File: src/rtl/id_rf_pkg.sv
// Shared types for the decode / register-fetch stage: extender modes and write-back sources.
// Optional write-to-read bypass in id_rf_pipe is selected with ID_RF_BYPASS_EN.
package id_rf_pkg;

    localparam int unsigned EXT_MODE_W = 3;
    localparam int unsigned WB_SRC_W   = 2;

    typedef enum logic [EXT_MODE_W-1:0] {
        EXT_ZERO  = 3'b000,
        EXT_SIGN  = 3'b001,
        EXT_ZERO8 = 3'b010,
        EXT_SIGN8 = 3'b011,
        EXT_HIGH  = 3'b100
    } ext_mode_e;

    typedef enum logic [WB_SRC_W-1:0] {
        WB_ULA  = 2'b00,
        WB_MD   = 2'b01,
        WB_LINK = 2'b10,
        WB_ZERO = 2'b11
    } wb_src_e;

endpackage

File: src/rtl/id_rf_extender.sv
// Combinational constant extender: widens the raw immediate to DATA_W according to ext_mode.
module id_rf_extender
    import id_rf_pkg::*;
#(
    parameter int unsigned DATA_W  = 16,
    parameter int unsigned CONST_W = 12
) (
    input  logic [EXT_MODE_W-1:0] mode_i,
    input  logic [CONST_W-1:0]    const_i,
    output logic [DATA_W-1:0]     ext_o
);

    logic [7:0] low8;

    always_comb begin
        low8  = 8'(const_i);
        ext_o = '0;
        case (ext_mode_e'(mode_i))
            EXT_ZERO:  ext_o = DATA_W'(const_i);
            EXT_SIGN:  ext_o = DATA_W'($signed(const_i));
            EXT_ZERO8: ext_o = DATA_W'(low8);
            EXT_SIGN8: ext_o = DATA_W'($signed(low8));
            // low byte placed at the bottom of the upper half
            EXT_HIGH:  ext_o = DATA_W'(low8) << (DATA_W / 2);
            default:   ext_o = '0;
        endcase
    end

endmodule

File: src/rtl/id_rf_pipe.sv
// Decode / register-fetch stage: register file, link register, write-back mux, extender and a
// registered valid/ready operand stage toward EX. Define ID_RF_BYPASS_EN for same-edge write-to-read bypass.
module id_rf_pipe
    import id_rf_pkg::*;
#(
    parameter  int unsigned DATA_W  = 16,
    parameter  int unsigned NREGS   = 8,
    parameter  int unsigned CONST_W = 12,
    parameter  int unsigned R0_ZERO = 0,
    localparam int unsigned REG_AW  = $clog2(NREGS)
) (
    input  logic                  clock,
    input  logic                  reset_n,
    input  logic                  in_valid,
    output logic                  in_ready,
    input  logic [REG_AW-1:0]     sel_sa,
    input  logic [REG_AW-1:0]     sel_sb,
    input  logic [EXT_MODE_W-1:0] ext_mode,
    input  logic [CONST_W-1:0]    ext_const,
    output logic                  out_valid,
    input  logic                  out_ready,
    output logic [DATA_W-1:0]     a,
    output logic [DATA_W-1:0]     b,
    output logic [DATA_W-1:0]     const_ext,
    input  logic                  wb_en,
    input  logic [REG_AW-1:0]     wb_sel,
    input  logic [WB_SRC_W-1:0]   wb_src,
    input  logic [DATA_W-1:0]     res_ula,
    input  logic [DATA_W-1:0]     res_md,
    input  logic [DATA_W-1:0]     pc,
    input  logic                  pc_copy_en
);

    logic [DATA_W-1:0] rf_q [NREGS];
    logic [DATA_W-1:0] link_q;
    logic [DATA_W-1:0] wb_data;
    logic              wb_we;

    logic [DATA_W-1:0] rd_a, rd_b, ext_val;
    logic [DATA_W-1:0] a_q, a_d, b_q, b_d, c_q, c_d;
    logic              out_valid_q, out_valid_d;
    logic              accept;

    id_rf_extender #(
        .DATA_W  (DATA_W),
        .CONST_W (CONST_W)
    ) u_ext (
        .mode_i  (ext_mode),
        .const_i (ext_const),
        .ext_o   (ext_val)
    );

    // link_q here is the value before this edge's pc_copy_en capture
    always_comb begin
        wb_data = '0;
        case (wb_src_e'(wb_src))
            WB_ULA:  wb_data = res_ula;
            WB_MD:   wb_data = res_md;
            WB_LINK: wb_data = link_q;
            default: wb_data = '0;
        endcase
        wb_we = wb_en && !((R0_ZERO != 0) && (wb_sel == '0));
    end

    function automatic logic [DATA_W-1:0] read_port(input logic [REG_AW-1:0] sel);
        logic [DATA_W-1:0] v;
        v = rf_q[sel];
`ifdef ID_RF_BYPASS_EN
        if (wb_we && (wb_sel == sel)) v = wb_data;
`endif
        if ((R0_ZERO != 0) && (sel == '0)) v = '0;
        return v;
    endfunction

    always_comb begin
        rd_a = read_port(sel_sa);
        rd_b = read_port(sel_sb);
    end

    always_ff @(posedge clock or negedge reset_n) begin
        if (!reset_n) begin
            for (int unsigned i = 0; i < NREGS; i++) rf_q[i] <= '0;
            link_q <= '0;
        end else begin
            if (wb_we)      rf_q[wb_sel] <= wb_data;
            if (pc_copy_en) link_q       <= pc;
        end
    end

    // Operand stage: held while stalled, not refreshed by write-back.
    always_comb begin
        in_ready    = !out_valid_q || out_ready;
        accept      = in_valid && in_ready;
        out_valid_d = out_valid_q;
        a_d         = a_q;
        b_d         = b_q;
        c_d         = c_q;
        if (accept) begin
            out_valid_d = 1'b1;
            a_d         = rd_a;
            b_d         = rd_b;
            c_d         = ext_val;
        end else if (out_ready) begin
            out_valid_d = 1'b0;
        end
    end

    always_ff @(posedge clock or negedge reset_n) begin
        if (!reset_n) begin
            out_valid_q <= 1'b0;
            a_q         <= '0;
            b_q         <= '0;
            c_q         <= '0;
        end else begin
            out_valid_q <= out_valid_d;
            a_q         <= a_d;
            b_q         <= b_d;
            c_q         <= c_d;
        end
    end

    assign out_valid = out_valid_q;
    assign a         = a_q;
    assign b         = b_q;
    assign const_ext = c_q;

endmodule
File: config.mk
export PLATFORM = asap7
export DESIGN_NAME = id_rf_pipe
export DESIGN_NICKNAME = d
export VERILOG_FILES = /design/src/rtl/id_rf_pkg.sv /design/src/rtl/id_rf_extender.sv /design/src/rtl/id_rf_pipe.sv
export SDC_FILE = /design/constraint.sdc
export NUM_CORES = 1
export LEC_CHECK = 0
export ABC_CLOCK_PERIOD_IN_PS = 220
export BUFFER_PORTS_ARGS = -buffer_cell BUFx4_ASAP7_75t_R
export CAP_MARGIN = 5
export CORE_ASPECT_RATIO = 1.5
export CORE_UTILIZATION = 55
export CORNER = BC
export CTS_BUF_LIST = BUFx4_ASAP7_75t_R BUFx8_ASAP7_75t_R BUFx16f_ASAP7_75t_R
export DETAILED_ROUTE_END_ITERATION = 7
export PLACE_DENSITY = 0.77
export RECOVER_POWER = 50
export SETUP_SLACK_MARGIN = 2.0
export SLEW_MARGIN = 10
export SYNTH_ARGS = -nofsm -noshare
export SYNTH_HDL_FRONTEND = slang
export SYNTH_HIERARCHICAL = 1
export SYNTH_MINIMUM_KEEP_SIZE = 0
export SYNTH_SLANG_ARGS = --single-unit
File: constraint.sdc
# times in ps, capacitances in fF
create_clock -name clock -period 220 [get_ports clock]
set_clock_uncertainty 15 [all_clocks]
set_input_delay 11 -clock clock [delete_from_list [all_inputs] [get_ports clock]]
set_output_delay 11 -clock clock [all_outputs]
set_load 10 [all_outputs]
### Word level (Yosys, flattened, before mapping)

Index checks and enable logic that the tools add are counted.

| storage, ports and cells | value |
|---|---|
| flip-flop bits (word level) | 193 |
| bits of input ports | 80 |
| output and inout bits | 50 |
| logic and storage cells | 46 |

| operators by class | value |
|---|---|
| order comparisons | 4 |
| eq/ne operators | 6 |
| mux-type cells | 13 |
| bitwise gates (word level) | 3 |
| reduce and logical (&&, ||, !) cells | 7 |

Operators by type and width:

| operator | number |
|---|---|
| 128-bit bitwise mux | 1 |
| 16-bit binary-select mux with 3-bit select | 2 |
| 16-bit two-way mux | 5 |
| 16-bit one-hot mux with 5 select lines | 1 |
| 16-bit demux with 3-bit select | 1 |
| 16-bit one-hot mux with 3 select lines | 1 |
| 4-bit greater-or-equal comparator (second input constant) | 3 |
| 3-bit inverter with 4-bit output | 3 |
| 3-bit by 2-bit equality test with 1-bit output (second input constant) | 2 |
| 4-bit by 1-bit < comparator with 1-bit output (second input constant) | 1 |
| 3-bit by 1-bit equality test with 1-bit output (second input constant) | 1 |
| 3-bit equality test (second input constant) | 1 |
| 3-bit logical NOT | 1 |
| 2-bit by 1-bit equality test with 1-bit output (second input constant) | 1 |
| 2-bit equality test (second input constant) | 1 |
| 1-bit logical AND | 2 |
| 2-bit logical NOT | 1 |
| 1-bit two-way mux | 2 |
| 2-bit nonzero test | 1 |
| 1-bit logical NOT | 1 |
| 1-bit logical OR | 1 |

### Logic depth before layout (Yosys ltp)

Gate-level depths: netlist (run 1).

| depth | value |
|---|---|
| word-level depth | 6 |
| depth in mapped cells | 7 |
| mapped depth without buffers | 5 |

### Hierarchy

The synthesis (run 1) kept the hierarchy.

Modules (own cells, without submodules):

| module | times used | cells an instance | area each (µm²) | seq. area each (µm²) |
|---|---|---|---|---|
| id_rf_pipe | 1 | 1192 | 166.781 | 73.162 |
| id_rf_extender | 1 | 37 | 3.630 | 0.000 |

### Worst setup path before layout (run 1)

No wires, ideal clock.

| timing path | value |
|---|---|
| kind | reg-to-reg |
| from | reg out_valid_q, in the netlist out_valid |
| to | reg c_q[14], in the netlist const_ext[14] |
| library setup time | 14.6 ps |
| arrival time | 141.0 ps |
| required time | 190.4 ps |
| path slack | 49.4 ps |
| stages on the path, launching flop included | 6 |
| path buffers | 2 |
| period minus slack after synthesis | 170.6 ps |
| cells stage by stage | DFFASRHQNx1 > OR2x2 > BUFx3 > BUFx2 > AO21x1 > OA21x2 |

| on the way | value |
|---|---|
| cells in the longest elaborated chain, start to end | 3 |

Ends and longest elaborated chain:

| what | RTL line | source |
|---|---|---|
| start, declared | id_rf_pipe.sv:41 | `logic out_valid_q, out_valid_d;` |
| start signal, assigned | id_rf_pipe.sv:115 | `out_valid_q <= out_valid_d;` |
| 1-bit logical NOT | id_rf_pipe.sv:92 | `in_ready = !out_valid_q \|\| out_ready;` |
| 1-bit logical OR | id_rf_pipe.sv:92 |  |
| named net in_ready | id_rf_pipe.sv:15 | `output logic in_ready,` |
| 1-bit logical AND | id_rf_pipe.sv:93 | `accept = in_valid && in_ready;` |
| end signal, assigned | id_rf_pipe.sv:113 | `c_q <= '0;` |
| end signal, assigned | id_rf_pipe.sv:118 | `c_q <= c_d;` |
| end, declared | id_rf_pipe.sv:40 | `logic [DATA_W-1:0] a_q, a_d, b_q, b_d, c_q, c_d;` |

The timed path passes the listed nets, and every way through them passes these cells.
A chain may end at the register's enable or synchronous reset.

### Final worst setup path (run 1)

| timing path | value |
|---|---|
| from | reg out_valid_q, in the netlist out_valid |
| to | out in_ready |

| on the way | value |
|---|---|
| cells in the longest elaborated chain, start to end | 2 |

Ends and longest elaborated chain:

| what | RTL line |
|---|---|
| 1-bit logical NOT | id_rf_pipe.sv:92 |
| 1-bit logical OR | id_rf_pipe.sv:92 |
| end, declared | id_rf_pipe.sv:15 |

No other way between the ends.

==> results of run 1 <==
worst max-delay path by stage:
stage,startpoint,to,slack (ps),depth (start not counted)
floorplan,out_valid$_DFFE_PN0P_,const_ext[14]$_DFFE_PN0P_,49,5
global placement,sel_sa[0],a[14]$_DFFE_PN0P_,38,6
detailed placement,sel_sa[0],a[14]$_DFFE_PN0P_,36,6
CTS,out_valid$_DFFE_PN0P_,in_ready,8,3
global route,out_valid$_DFFE_PN0P_,in_ready,4,3
finish,out_valid$_DFFE_PN0P_,in_ready,13,3
metrics by stage:
stage | instances | worst slack [ps]
final | 1867 | 12.7
after detailed placement | 1661 | 36.2
after floorplan | 1421 | 49.4
after global routing | 1867 | 4.25
after CTS | 1867 | 7.83
after global placement | 1661 | 37.7
synth_stat cells:
cell type and n:
AO21x1 208, NAND2x1 195, DFFASRHQNx1 193, OA21x2 129, INVx1 121, NOR2x1 102
OA211x2 64, OA31x2 48, BUFx2 46, AND2x2 31, AND3x1 20, BUFx3 18
BUFx4f 11, BUFx12f 9, AND4x2 6, BUFx6f 6, OR3x1 6, OR3x2 6
OR4x1 3, OR2x2 2, INVx2 1, INVx3 1, INVx5 1, NAND2x2 1
TIEHIx1 1
flip-flops by register name, summed over array words and instances, names as in the netlist:
register	flops
rf_q	128
a	16
b	16
const_ext	16
link_q	16
out_valid	1
critical path, stage by stage (launching register included):
cell and delay (ps):
DFFASRHQNx1 42, OR2x2 24, BUFx6f 27, BUFx6f 26
cell families (layout without fill, tap and decap cells):
family | after synthesis | count (layout) | share of synthesized area (%)
AOI/OAI and AO/OA | 449 | 449 | 28.9
buffers and inverters | 214 | 502 | 8.79
other | 1 | 193 | 0.0257
DFF | 193 | 193 | 42.9
and+or+nand+nor | 372 | 372 | 19.3
cell type report:
type                       instances  area [µm²]  area share [%]
inverter                         124        5.53            2.61
timing repair buffer             346        31.0            14.7
clock buffer                      22        5.89            2.78
tie                              193        8.44            3.99
multi-input combinational        821        82.2            38.9
sequential                       193        73.2            34.6
clock inverter                    10       0.729           0.345
tap                              158        4.61            2.18
power groups by stage:
| stage | registers (mW) | logic [mW] | clock network [mW] |
|---|---|---|---|
| after global routing | 1.78 | 1.70 | 1.37 |
| after detailed placement | 1.79 | 1.54 | 0 |
| after floorplan | 1.76 | 1.26 | 0 |
| after CTS | 1.77 | 1.63 | 1.33 |
| after global placement | 1.78 | 1.53 | 0 |
| final | 1.77 | 1.64 | 1.32 |
per-layer routing:
metal,global-route usage (%),share of wire (%),vias to the layer above
M7,0,0,-
M6,0,0,0
M5,2.65,1.5,0
M4,3.37,12,51
M3,29.9,55,931
M2,27.5,31,7260
M1,-,-,4835
timing repair:
| item | CTS | global route |
|---|---|---|
| cloned | 0 | 0 |
| resized for setup | 1 | 1 |
| hold buffers | 174 | 0 |
| setup endpoints to repair | 1 | 1 |
| endpoints found under the hold margin | 296 | 0 |
| pin swaps | 0 | 0 |
| setup buffers | 0 | 0 |
==> metrics, run 1 <==
hold endpoint const_ext[1]$_DFFE_PN0P_; CP arrival 181 ps; leading area contributor after synthesis DFFASRHQNx1; Crit Path Class reg -> out; # clock sinks 193; type of origin of the critical path register; die width 16.4 µm; M4 wire len 513 µm; 1st-pass router iterations 4; Num CTS Buffers 17; wire length on M3 2.26 mm; Vias/cell 7.00; Pwr Total 4.72 mW; RD Place Congestion 0.572; synth top area cells DFFASRHQNx1, AO21x1, NAND2x1, OA21x2, OA31x2; GRT Total Usage 13.1%; Switch Pwr 1.59 mW; CP endpoint kind output port; RSZ-0062 raised after global routing no; Clk pwr share 27.9%; first-pass GRT wire length 6.35 mm; DRT antenna net count 0; Pint 3.13 mW; leak pwr 110 nW; Root Driver BUFx8; core area 305 µm²; Fin Setup TNS 0 ps; Fillers 1515; Post-Route WL 4.14 mm; M2 WL 1.30 mm; VDD IR max 10900 µV; Util after Layout 69.3%; combinational share of power 34.7%; Rows 79; Reg2Reg Depth 4; Slew headroom 40.4%; area post-placement 193 µm²; worst slew pin tran 191 ps; hold_ws 2.65 ps; vias 13100; most frequent cells in the layout AO21x1, NAND2x1, DFFASRHQNx1, TIEHIx1, BUFx2; # Max-Cap Violations 0; r2r setup slk 42 ps; largest net degree at the start of global routing 51; clock network latency to the later pin of the worst-skew pair 61 ps; Clock Path Buffers 2; number of global-route vias before repair 11900; # diodes 0; Synth top area share 42.9%; TritonCTS clock tree built; HP Start ext_const[1]; Netlist cell types 25; Final setup viols 0; DR WL/cell 2.22 µm; total grt overflow 0; sw frac 33.6%; Hold WC Path Type in -> reg; fmax 4820 MHz; synthesized instance count 1229; pwr dens 22300 nW/µm²; P&R area growth vs syn 24.2%; Synth Warn # 33; crit share post-route 94.2%; I/O Buffers 129; die height 23.6 µm; worst reg2reg startpoint out_valid$_DFFE_PN0P_; most common cell after layout, fill and taps aside AO21x1; DRC viols 0; Reg-to-Reg End a[8]$_DFFE_PN0P_; Mapped Area 170 µm²; Reg clk slew, reported paths 11 ps; initial drt markers 266; Pins Over Slew Limit 0; H-tree depth 4; Required @ worst endpoint 194 ps; final instance area 212 µm²; Avg Inst Size Synth 0.139 µm²; Top Ports 130; Hold Path Stages 6; synthesized flop and latch total 193; crit-path max FO 50; time the worst path needs with I/O delays and setup 207 ps; outcome finished clean; Initial Util 55.8%; share of layout cells above drive strength 1 39.1%; final hold vios 0; fin nets 1776; Flop pwr share 37.4%; Die Footprint 386 µm²; HPWL after DPL 2.70 mm; Seq/Total Area, Yosys 42.9%
(Power assumes the default switching activity.)
==> run 2, diff against run 1 <==
--- a/config.mk
+++ b/config.mk
@@ -5,7 +5,7 @@
 export SDC_FILE = /design/constraint.sdc
 export NUM_CORES = 1
 export LEC_CHECK = 0
-export ABC_CLOCK_PERIOD_IN_PS = 220
+export ABC_CLOCK_PERIOD_IN_PS = 241
 export BUFFER_PORTS_ARGS = -buffer_cell BUFx4_ASAP7_75t_R
 export CAP_MARGIN = 5
 export CORE_ASPECT_RATIO = 1.5
==> constraint.sdc (replaced) <==
# times in ps, capacitances in fF
create_clock -name clock -period 241 [get_ports clock]
set_clock_uncertainty 15 [all_clocks]
set_input_delay 12.05 -clock clock [delete_from_list [all_inputs] [get_ports clock]]
set_output_delay 12.05 -clock clock [all_outputs]
set_load 10 [all_outputs]
==> metrics, run 2 (same netlist as run 1, synthesis figures left out) <==
final std cells w/o fill 1853 (was 1867); Clock Path Buffers 2 (unchanged); DR WL/cell 2.16 µm (was 2.22 µm); DRT antenna net count 0 (unchanged); Post-Place Setup Slack 51.2 ps (was 36.2 ps); Fillers 1488 (was 1515); Seq. cell area 73.2 µm² (unchanged); die width 16.4 µm (unchanged); Initial Util 55.8% (unchanged); Required @ worst endpoint 214 ps (was 194 ps); initial drt markers 254 (was 266); final hold vios 0 (unchanged); CP endpoint kind output port (unchanged); P&R area growth vs syn 23.0% (was 24.2%); combinational share of power 34.4% (was 34.7%); M3 Usage GRT 28.2% (was 29.9%); Num CTS Buffers 17 (unchanged); Clk pwr share 28.4% (was 27.9%); M2 usage 28.1% (was 27.5%); Final setup viols 0 (unchanged); largest net degree at the start of global routing 68 (was 51); outcome finished clean (unchanged); Flop pwr share 37.2% (was 37.4%); number of global-route vias before repair 11600 (was 11900); VDD IR max 7510 µV (was 10900 µV); type of origin of the critical path register (unchanged); Post-Route WL 4.01 mm (was 4.14 mm); Root Driver BUFx8 (unchanged); Pins Over Slew Limit 0 (unchanged); # diodes 0 (unchanged); hold_ws 2.70 ps (was 2.65 ps); Fin Setup TNS 0 ps (unchanged); most common cell after layout, fill and taps aside AO21x1 (unchanged); share of layout cells above drive strength 1 38.6% (was 39.1%); Pint 2.88 mW (was 3.13 mW); Vias/cell 6.95 (was 7.00); M4 GRT Util 3.22% (was 3.37%); time the worst path needs with I/O delays and setup 224 ps; CP delay by family, top buffers and inverters (unchanged); Slew headroom 20.7% (was 40.4%); total grt overflow 0 (unchanged); Util after Layout 68.7% (was 69.3%); DRC viols 0 (unchanged); vias 12900 (was 13100); GRT Total Usage 12.7% (was 13.1%); H-tree depth 4 (unchanged); Hold WC Path Type in -> reg (unchanged); worst slew pin tran 254 ps (was 191 ps); leak pwr 107 nW (was 110 nW); RSZ-0062 raised after global routing no (unchanged); Die Footprint 386 µm² (unchanged); Buffers & Inverters on Critical Path 2 (unchanged); max reg flops 128 (unchanged); fin nets 1762 (was 1776); worst-path cell chain OR2x2, BUFx4, BUFx4f (was OR2x2, BUFx6f, BUFx6f); RD Place Congestion 0.582 (was 0.572); HPWL after DPL 2.57 mm (was 2.70 mm); Reg clk slew, reported paths 10 ps (was 11 ps); Crit Path Class reg -> out (unchanged); Most Used Layer, Global Route M3 (unchanged); sw frac 33.3% (was 33.6%); CP arrival 197 ps (was 181 ps); I/O Buffers 129 (unchanged); largest stage delay on the critical path 42 ps (about the same); slowest CP cell DFFASRHQNx1 (unchanged); fmax 4470 MHz; most frequent cells in the layout AO21x1, NAND2x1, DFFASRHQNx1, TIEHIx1, BUFx2 (unchanged); footprint of the multi-input gates 82.2 µm² (unchanged); core area 305 µm² (unchanged); TritonCTS clock tree built (unchanged); Rows 79 (unchanged); # Max-Cap Violations 0 (unchanged); crit share post-route 92.8%; largest register by flop count rf_q (unchanged); pwr dens 20600 nW/µm² (was 22300 nW/µm²); min setup slack post-route 17.3 ps (was 12.7 ps); crit-path max FO 50 (unchanged); # clock sinks 193 (unchanged); die height 23.6 µm (unchanged); Switch Pwr 1.44 mW (was 1.59 mW); placed insts 1641 (was 1661); Top Ports 130 (unchanged); 1st-pass router iterations 4 (unchanged); clock network latency to the later pin of the worst-skew pair 62 ps (was 61 ps); first-pass GRT wire length 6.18 mm (was 6.35 mm); Post-CTS Setup Repair Bufs 0 (unchanged)
run 2: cell count changes in the layout (fill, tap and decap cells not counted), moves of 2 or more:
| cell | previous run | this run |
|---|---|---|
| BUFx3 | 11 | 9 |
| BUFx2 | 181 | 183 |
| BUFx8 | 2 | 4 |
| INVx4 | 0 | 2 |
| BUFx6f | 26 | 10 |
run 2: worst paths after layout:
| kind | startpoint | endpoint | slack [ps] | depth (start not counted) |
|---|---|---|---|---|
| min | ext_const[10] | const_ext[10]$_DFFE_PN0P_ | 3 | 5 |
| max | out_valid$_DFFE_PN0P_ | in_ready | 17 | 3 |
| min in group asynchronous | reset_n | b[13]$_DFFE_PN0P_ | 7 | 6 |
| min reg2reg | const_ext[12]$_DFFE_PN0P_ | const_ext[12]$_DFFE_PN0P_ | 33 | 2 |
| max in group asynchronous | reset_n | rf_q[24]$_DFFE_PN0P_ | 58 | 7 |
| max reg2reg | out_valid$_DFFE_PN0P_ | const_ext[1]$_DFFE_PN0P_ | 41 | 5 |
run 2: worst register-to-register path: cells and delay by family, from the launching register on:
kind                   cells  stage delay [ps]
AOI/OAI and AO/OA          1               12
buffers and inverters      2               55
DFF                        1               42
and+or+nand+nor            2               60
run 2: layer usage:
metal / wire length, µm / up-vias
M1: - / 4807
M2: 1360 / 7144
M3: 2140 / 878
M4: 457 / 44
M5: 50 / 0
M6: 0 / 0
M7: 0 / -
run 2: timing repair:
action                                  in CTS  in global routing
endpoints found under the setup margin       1                  1
endpoints found under the hold margin      354                  0
gates resized for setup                      1                  1
hold buffers                               180                  0
run 2: power by group through the flow:
stage / Clock (mW) / Combinational (mW) / Sequential, mW
finish: 1.23 / 1.49 / 1.61
global route: 1.27 / 1.54 / 1.62
CTS: 1.23 / 1.48 / 1.61
detailed placement: 0 / 1.39 / 1.63
global placement: 0 / 1.38 / 1.62
floorplan: 0 / 1.15 / 1.61
run 2: final cells by class:
| cell class | instances | share of cell area, % |
|---|---|---|
| Multi-Input combinational cell | 821 | 39.2 |
| Tap cell | 158 | 2.20 |
| Clock inverter | 9 | 0.320 |
| Inverter | 124 | 2.64 |
| Clock buffer | 23 | 2.93 |
| Timing Repair Buffer | 332 | 13.8 |
| Sequential cell | 193 | 34.9 |
| Tie cell | 193 | 4.03 |
run 2: per-stage QoR:
stage	instance area, µm²	power (mW)
after floorplan	179	2.76
after global placement	190	3.00
after detailed placement	190	3.02
after CTS	210	4.31
after global routing	210	4.44
final	210	4.32
==> run 3, diff against run 2 <==
--- a/config.mk
+++ b/config.mk
@@ -13,6 +13,7 @@
 export CORNER = BC
 export CTS_BUF_LIST = BUFx4_ASAP7_75t_R BUFx8_ASAP7_75t_R BUFx16f_ASAP7_75t_R
 export DETAILED_ROUTE_END_ITERATION = 7
+export MAX_ROUTING_LAYER = M5
 export PLACE_DENSITY = 0.77
 export RECOVER_POWER = 50
 export SETUP_SLACK_MARGIN = 2.0
==> metrics, run 3 (same netlist as run 1, synthesis figures left out) <==
DR WL/cell 2.20 µm (was 2.16 µm); VDD IR max 9040 µV (was 7510 µV); RSZ-0062 raised after global routing no (unchanged); worst-path cell chain OR2x2, BUFx4f, BUFx4 (was OR2x2, BUFx4, BUFx4f); largest net degree at the start of global routing 51 (was 68); slowest CP cell DFFASRHQNx1 (unchanged); outcome finished clean (unchanged); die width 16.4 µm (unchanged); HPWL after DPL 2.62 mm (was 2.57 mm); TritonCTS clock tree built (unchanged); area post-placement 191 µm² (was 190 µm²); number of global-route vias before repair 11800 (was 11600); Hold WC Path Type in -> reg (unchanged); Initial Util 55.8% (unchanged); Crit Path Class reg -> out (unchanged); Slew headroom 52.8% (was 20.7%); vias 12900 (about the same); DRC viols 0 (unchanged); leak pwr 107 nW (about the same); Pins Over Slew Limit 0 (unchanged); Switch Pwr 1.44 mW (about the same); Root Driver BUFx8 (unchanged); Final setup viols 0 (unchanged); clock network latency to the later pin of the worst-skew pair 64 ps (was 62 ps); # Max-Cap Violations 0 (unchanged); wire length on M3 2.14 mm (about the same); 1st-pass router iterations 4 (unchanged); Num CTS Buffers 17 (unchanged); sw frac 33.6% (was 33.3%); Clk pwr share 27.6% (was 28.4%); die height 23.6 µm (unchanged); Die Footprint 386 µm² (unchanged); combinational share of power 34.7% (was 34.4%); type of origin of the critical path register (unchanged); final hold vios 0 (unchanged); Required @ worst endpoint 214 ps (about the same); most common cell after layout, fill and taps aside AO21x1 (unchanged); total grt overflow 0 (unchanged); Reg clk slew, reported paths 11 ps (was 10 ps); P&R area growth vs syn 22.8% (was 23.0%); Post-Route WL 4.07 mm (was 4.01 mm); core area 305 µm² (unchanged); Post-CTS Setup Repair Bufs 0 (unchanged); DRT antenna net count 0 (unchanged); Top Ports 130 (unchanged); H-tree depth 4 (unchanged); largest register by flop count rf_q (unchanged); crit share post-route 92.4% (was 92.8%); final instance area 209 µm² (was 210 µm²); Fin Setup TNS 0 ps (unchanged); share of layout cells above drive strength 1 38.4% (was 38.6%); initial drt markers 304 (was 254); # clock sinks 193 (unchanged); M4 wire len 468 µm (was 457 µm); Pint 2.84 mW (was 2.88 mW); most frequent cells in the layout AO21x1, NAND2x1, DFFASRHQNx1, TIEHIx1, BUFx2 (unchanged); crit-path max FO 50 (unchanged); max reg flops 128 (unchanged); RD Place Congestion 0.628 (was 0.582); pwr dens 20400 nW/µm² (was 20600 nW/µm²); Vias/cell 6.96 (was 6.95); Flop pwr share 37.6% (was 37.2%); first-pass GRT wire length 6.26 mm (was 6.18 mm); CP endpoint kind output port (unchanged); Rows 79 (unchanged); time the worst path needs with I/O delays and setup 223 ps (was 224 ps); Clock Path Buffers 2 (unchanged); worst slew pin tran 151 ps (was 254 ps); fin nets 1760 (was 1762); fmax 4490 MHz (was 4470 MHz); GRT Total Usage 16.8% (was 12.7%); M2 WL 1.37 mm (was 1.36 mm); # diodes 0 (unchanged); largest stage delay on the critical path 41 ps (was 42 ps); CP arrival 196 ps (was 197 ps); I/O Buffers 129 (unchanged)
-- run 3: path summary, 6_finish.rpt --
kind / endpoint / start / cells after the start / slack [ps]
worst max-delay path: in_ready / out_valid$_DFFE_PN0P_ / 3 / 18
worst min-delay path: rf_q[116]$_DFFE_PN0P_ / wb_sel[0] / 5 / 3
worst max register to register: const_ext[4]$_DFFE_PN0P_ / out_valid$_DFFE_PN0P_ / 5 / 46
worst min register to register: const_ext[7]$_DFFE_PN0P_ / const_ext[7]$_DFFE_PN0P_ / 2 / 33
max in group asynchronous: rf_q[1]$_DFFE_PN0P_ / reset_n / 7 / 82
min in group asynchronous: rf_q[57]$_DFFE_PN0P_ / reset_n / 6 / 13
-- run 3: per-stage QoR --
stage	hold WS, ps	total power, mW	utilization (%)	worst slack (ps)	cells
floorplan	-19.9	2.76	-	70.4	1421
global placement	15.2	3.01	62.4	51.6	1647
detailed placement	14.4	3.03	62.4	50.1	1647
CTS	1.35	4.27	68.6	8.22	1848
global route	1.63	4.39	68.6	6.61	1849
finish	2.65	4.27	68.6	18.2	1849
-- run 3: layout make-up --
cell class	count	area (µm²)
sequential	193	73.2
multi-input combinational	821	82.2
clock inverter	10	0.773
fill	1538	96.0
timing repair buffer	330	28.8
clock buffer	20	5.69
inverter	124	5.53
tap	158	4.61
tie	193	8.44
-- run 3: repair_timing --
action,in CTS,in global routing
endpoints found under the hold margin,269,1
setup endpoints to repair,1,0
hold buffers,171,1
gates resized for setup,2,0
-- run 3: critical path, delay by kind of cell, from the launching register on --
kind	cells	cell delay [ps]
DFF	1	41
buffers and inverters	2	69
and+or+nand+nor	1	23
-- run 3: power groups by stage --
| stage | clock network (mW) | logic (mW) | registers [mW] |
|---|---|---|---|
| after detailed placement | 0 | 1.40 | 1.63 |
| after CTS | 1.19 | 1.48 | 1.61 |
| final | 1.18 | 1.48 | 1.61 |
| after global placement | 0 | 1.38 | 1.62 |
| after global routing | 1.23 | 1.54 | 1.62 |
| after floorplan | 0 | 1.15 | 1.61 |
-- run 3: layer usage --
metal / share of wire (%) / vias to the layer above / GRT usage, %
M4: 11 / 57 / 3.46
M3: 53 / 858 / 28.1
M5: 2.1 / 0 / 2.83
M6: 0 / 0 / -
M7: 0 / - / -
M2: 34 / 7159 / 28.4
M1: - / 4801 / -
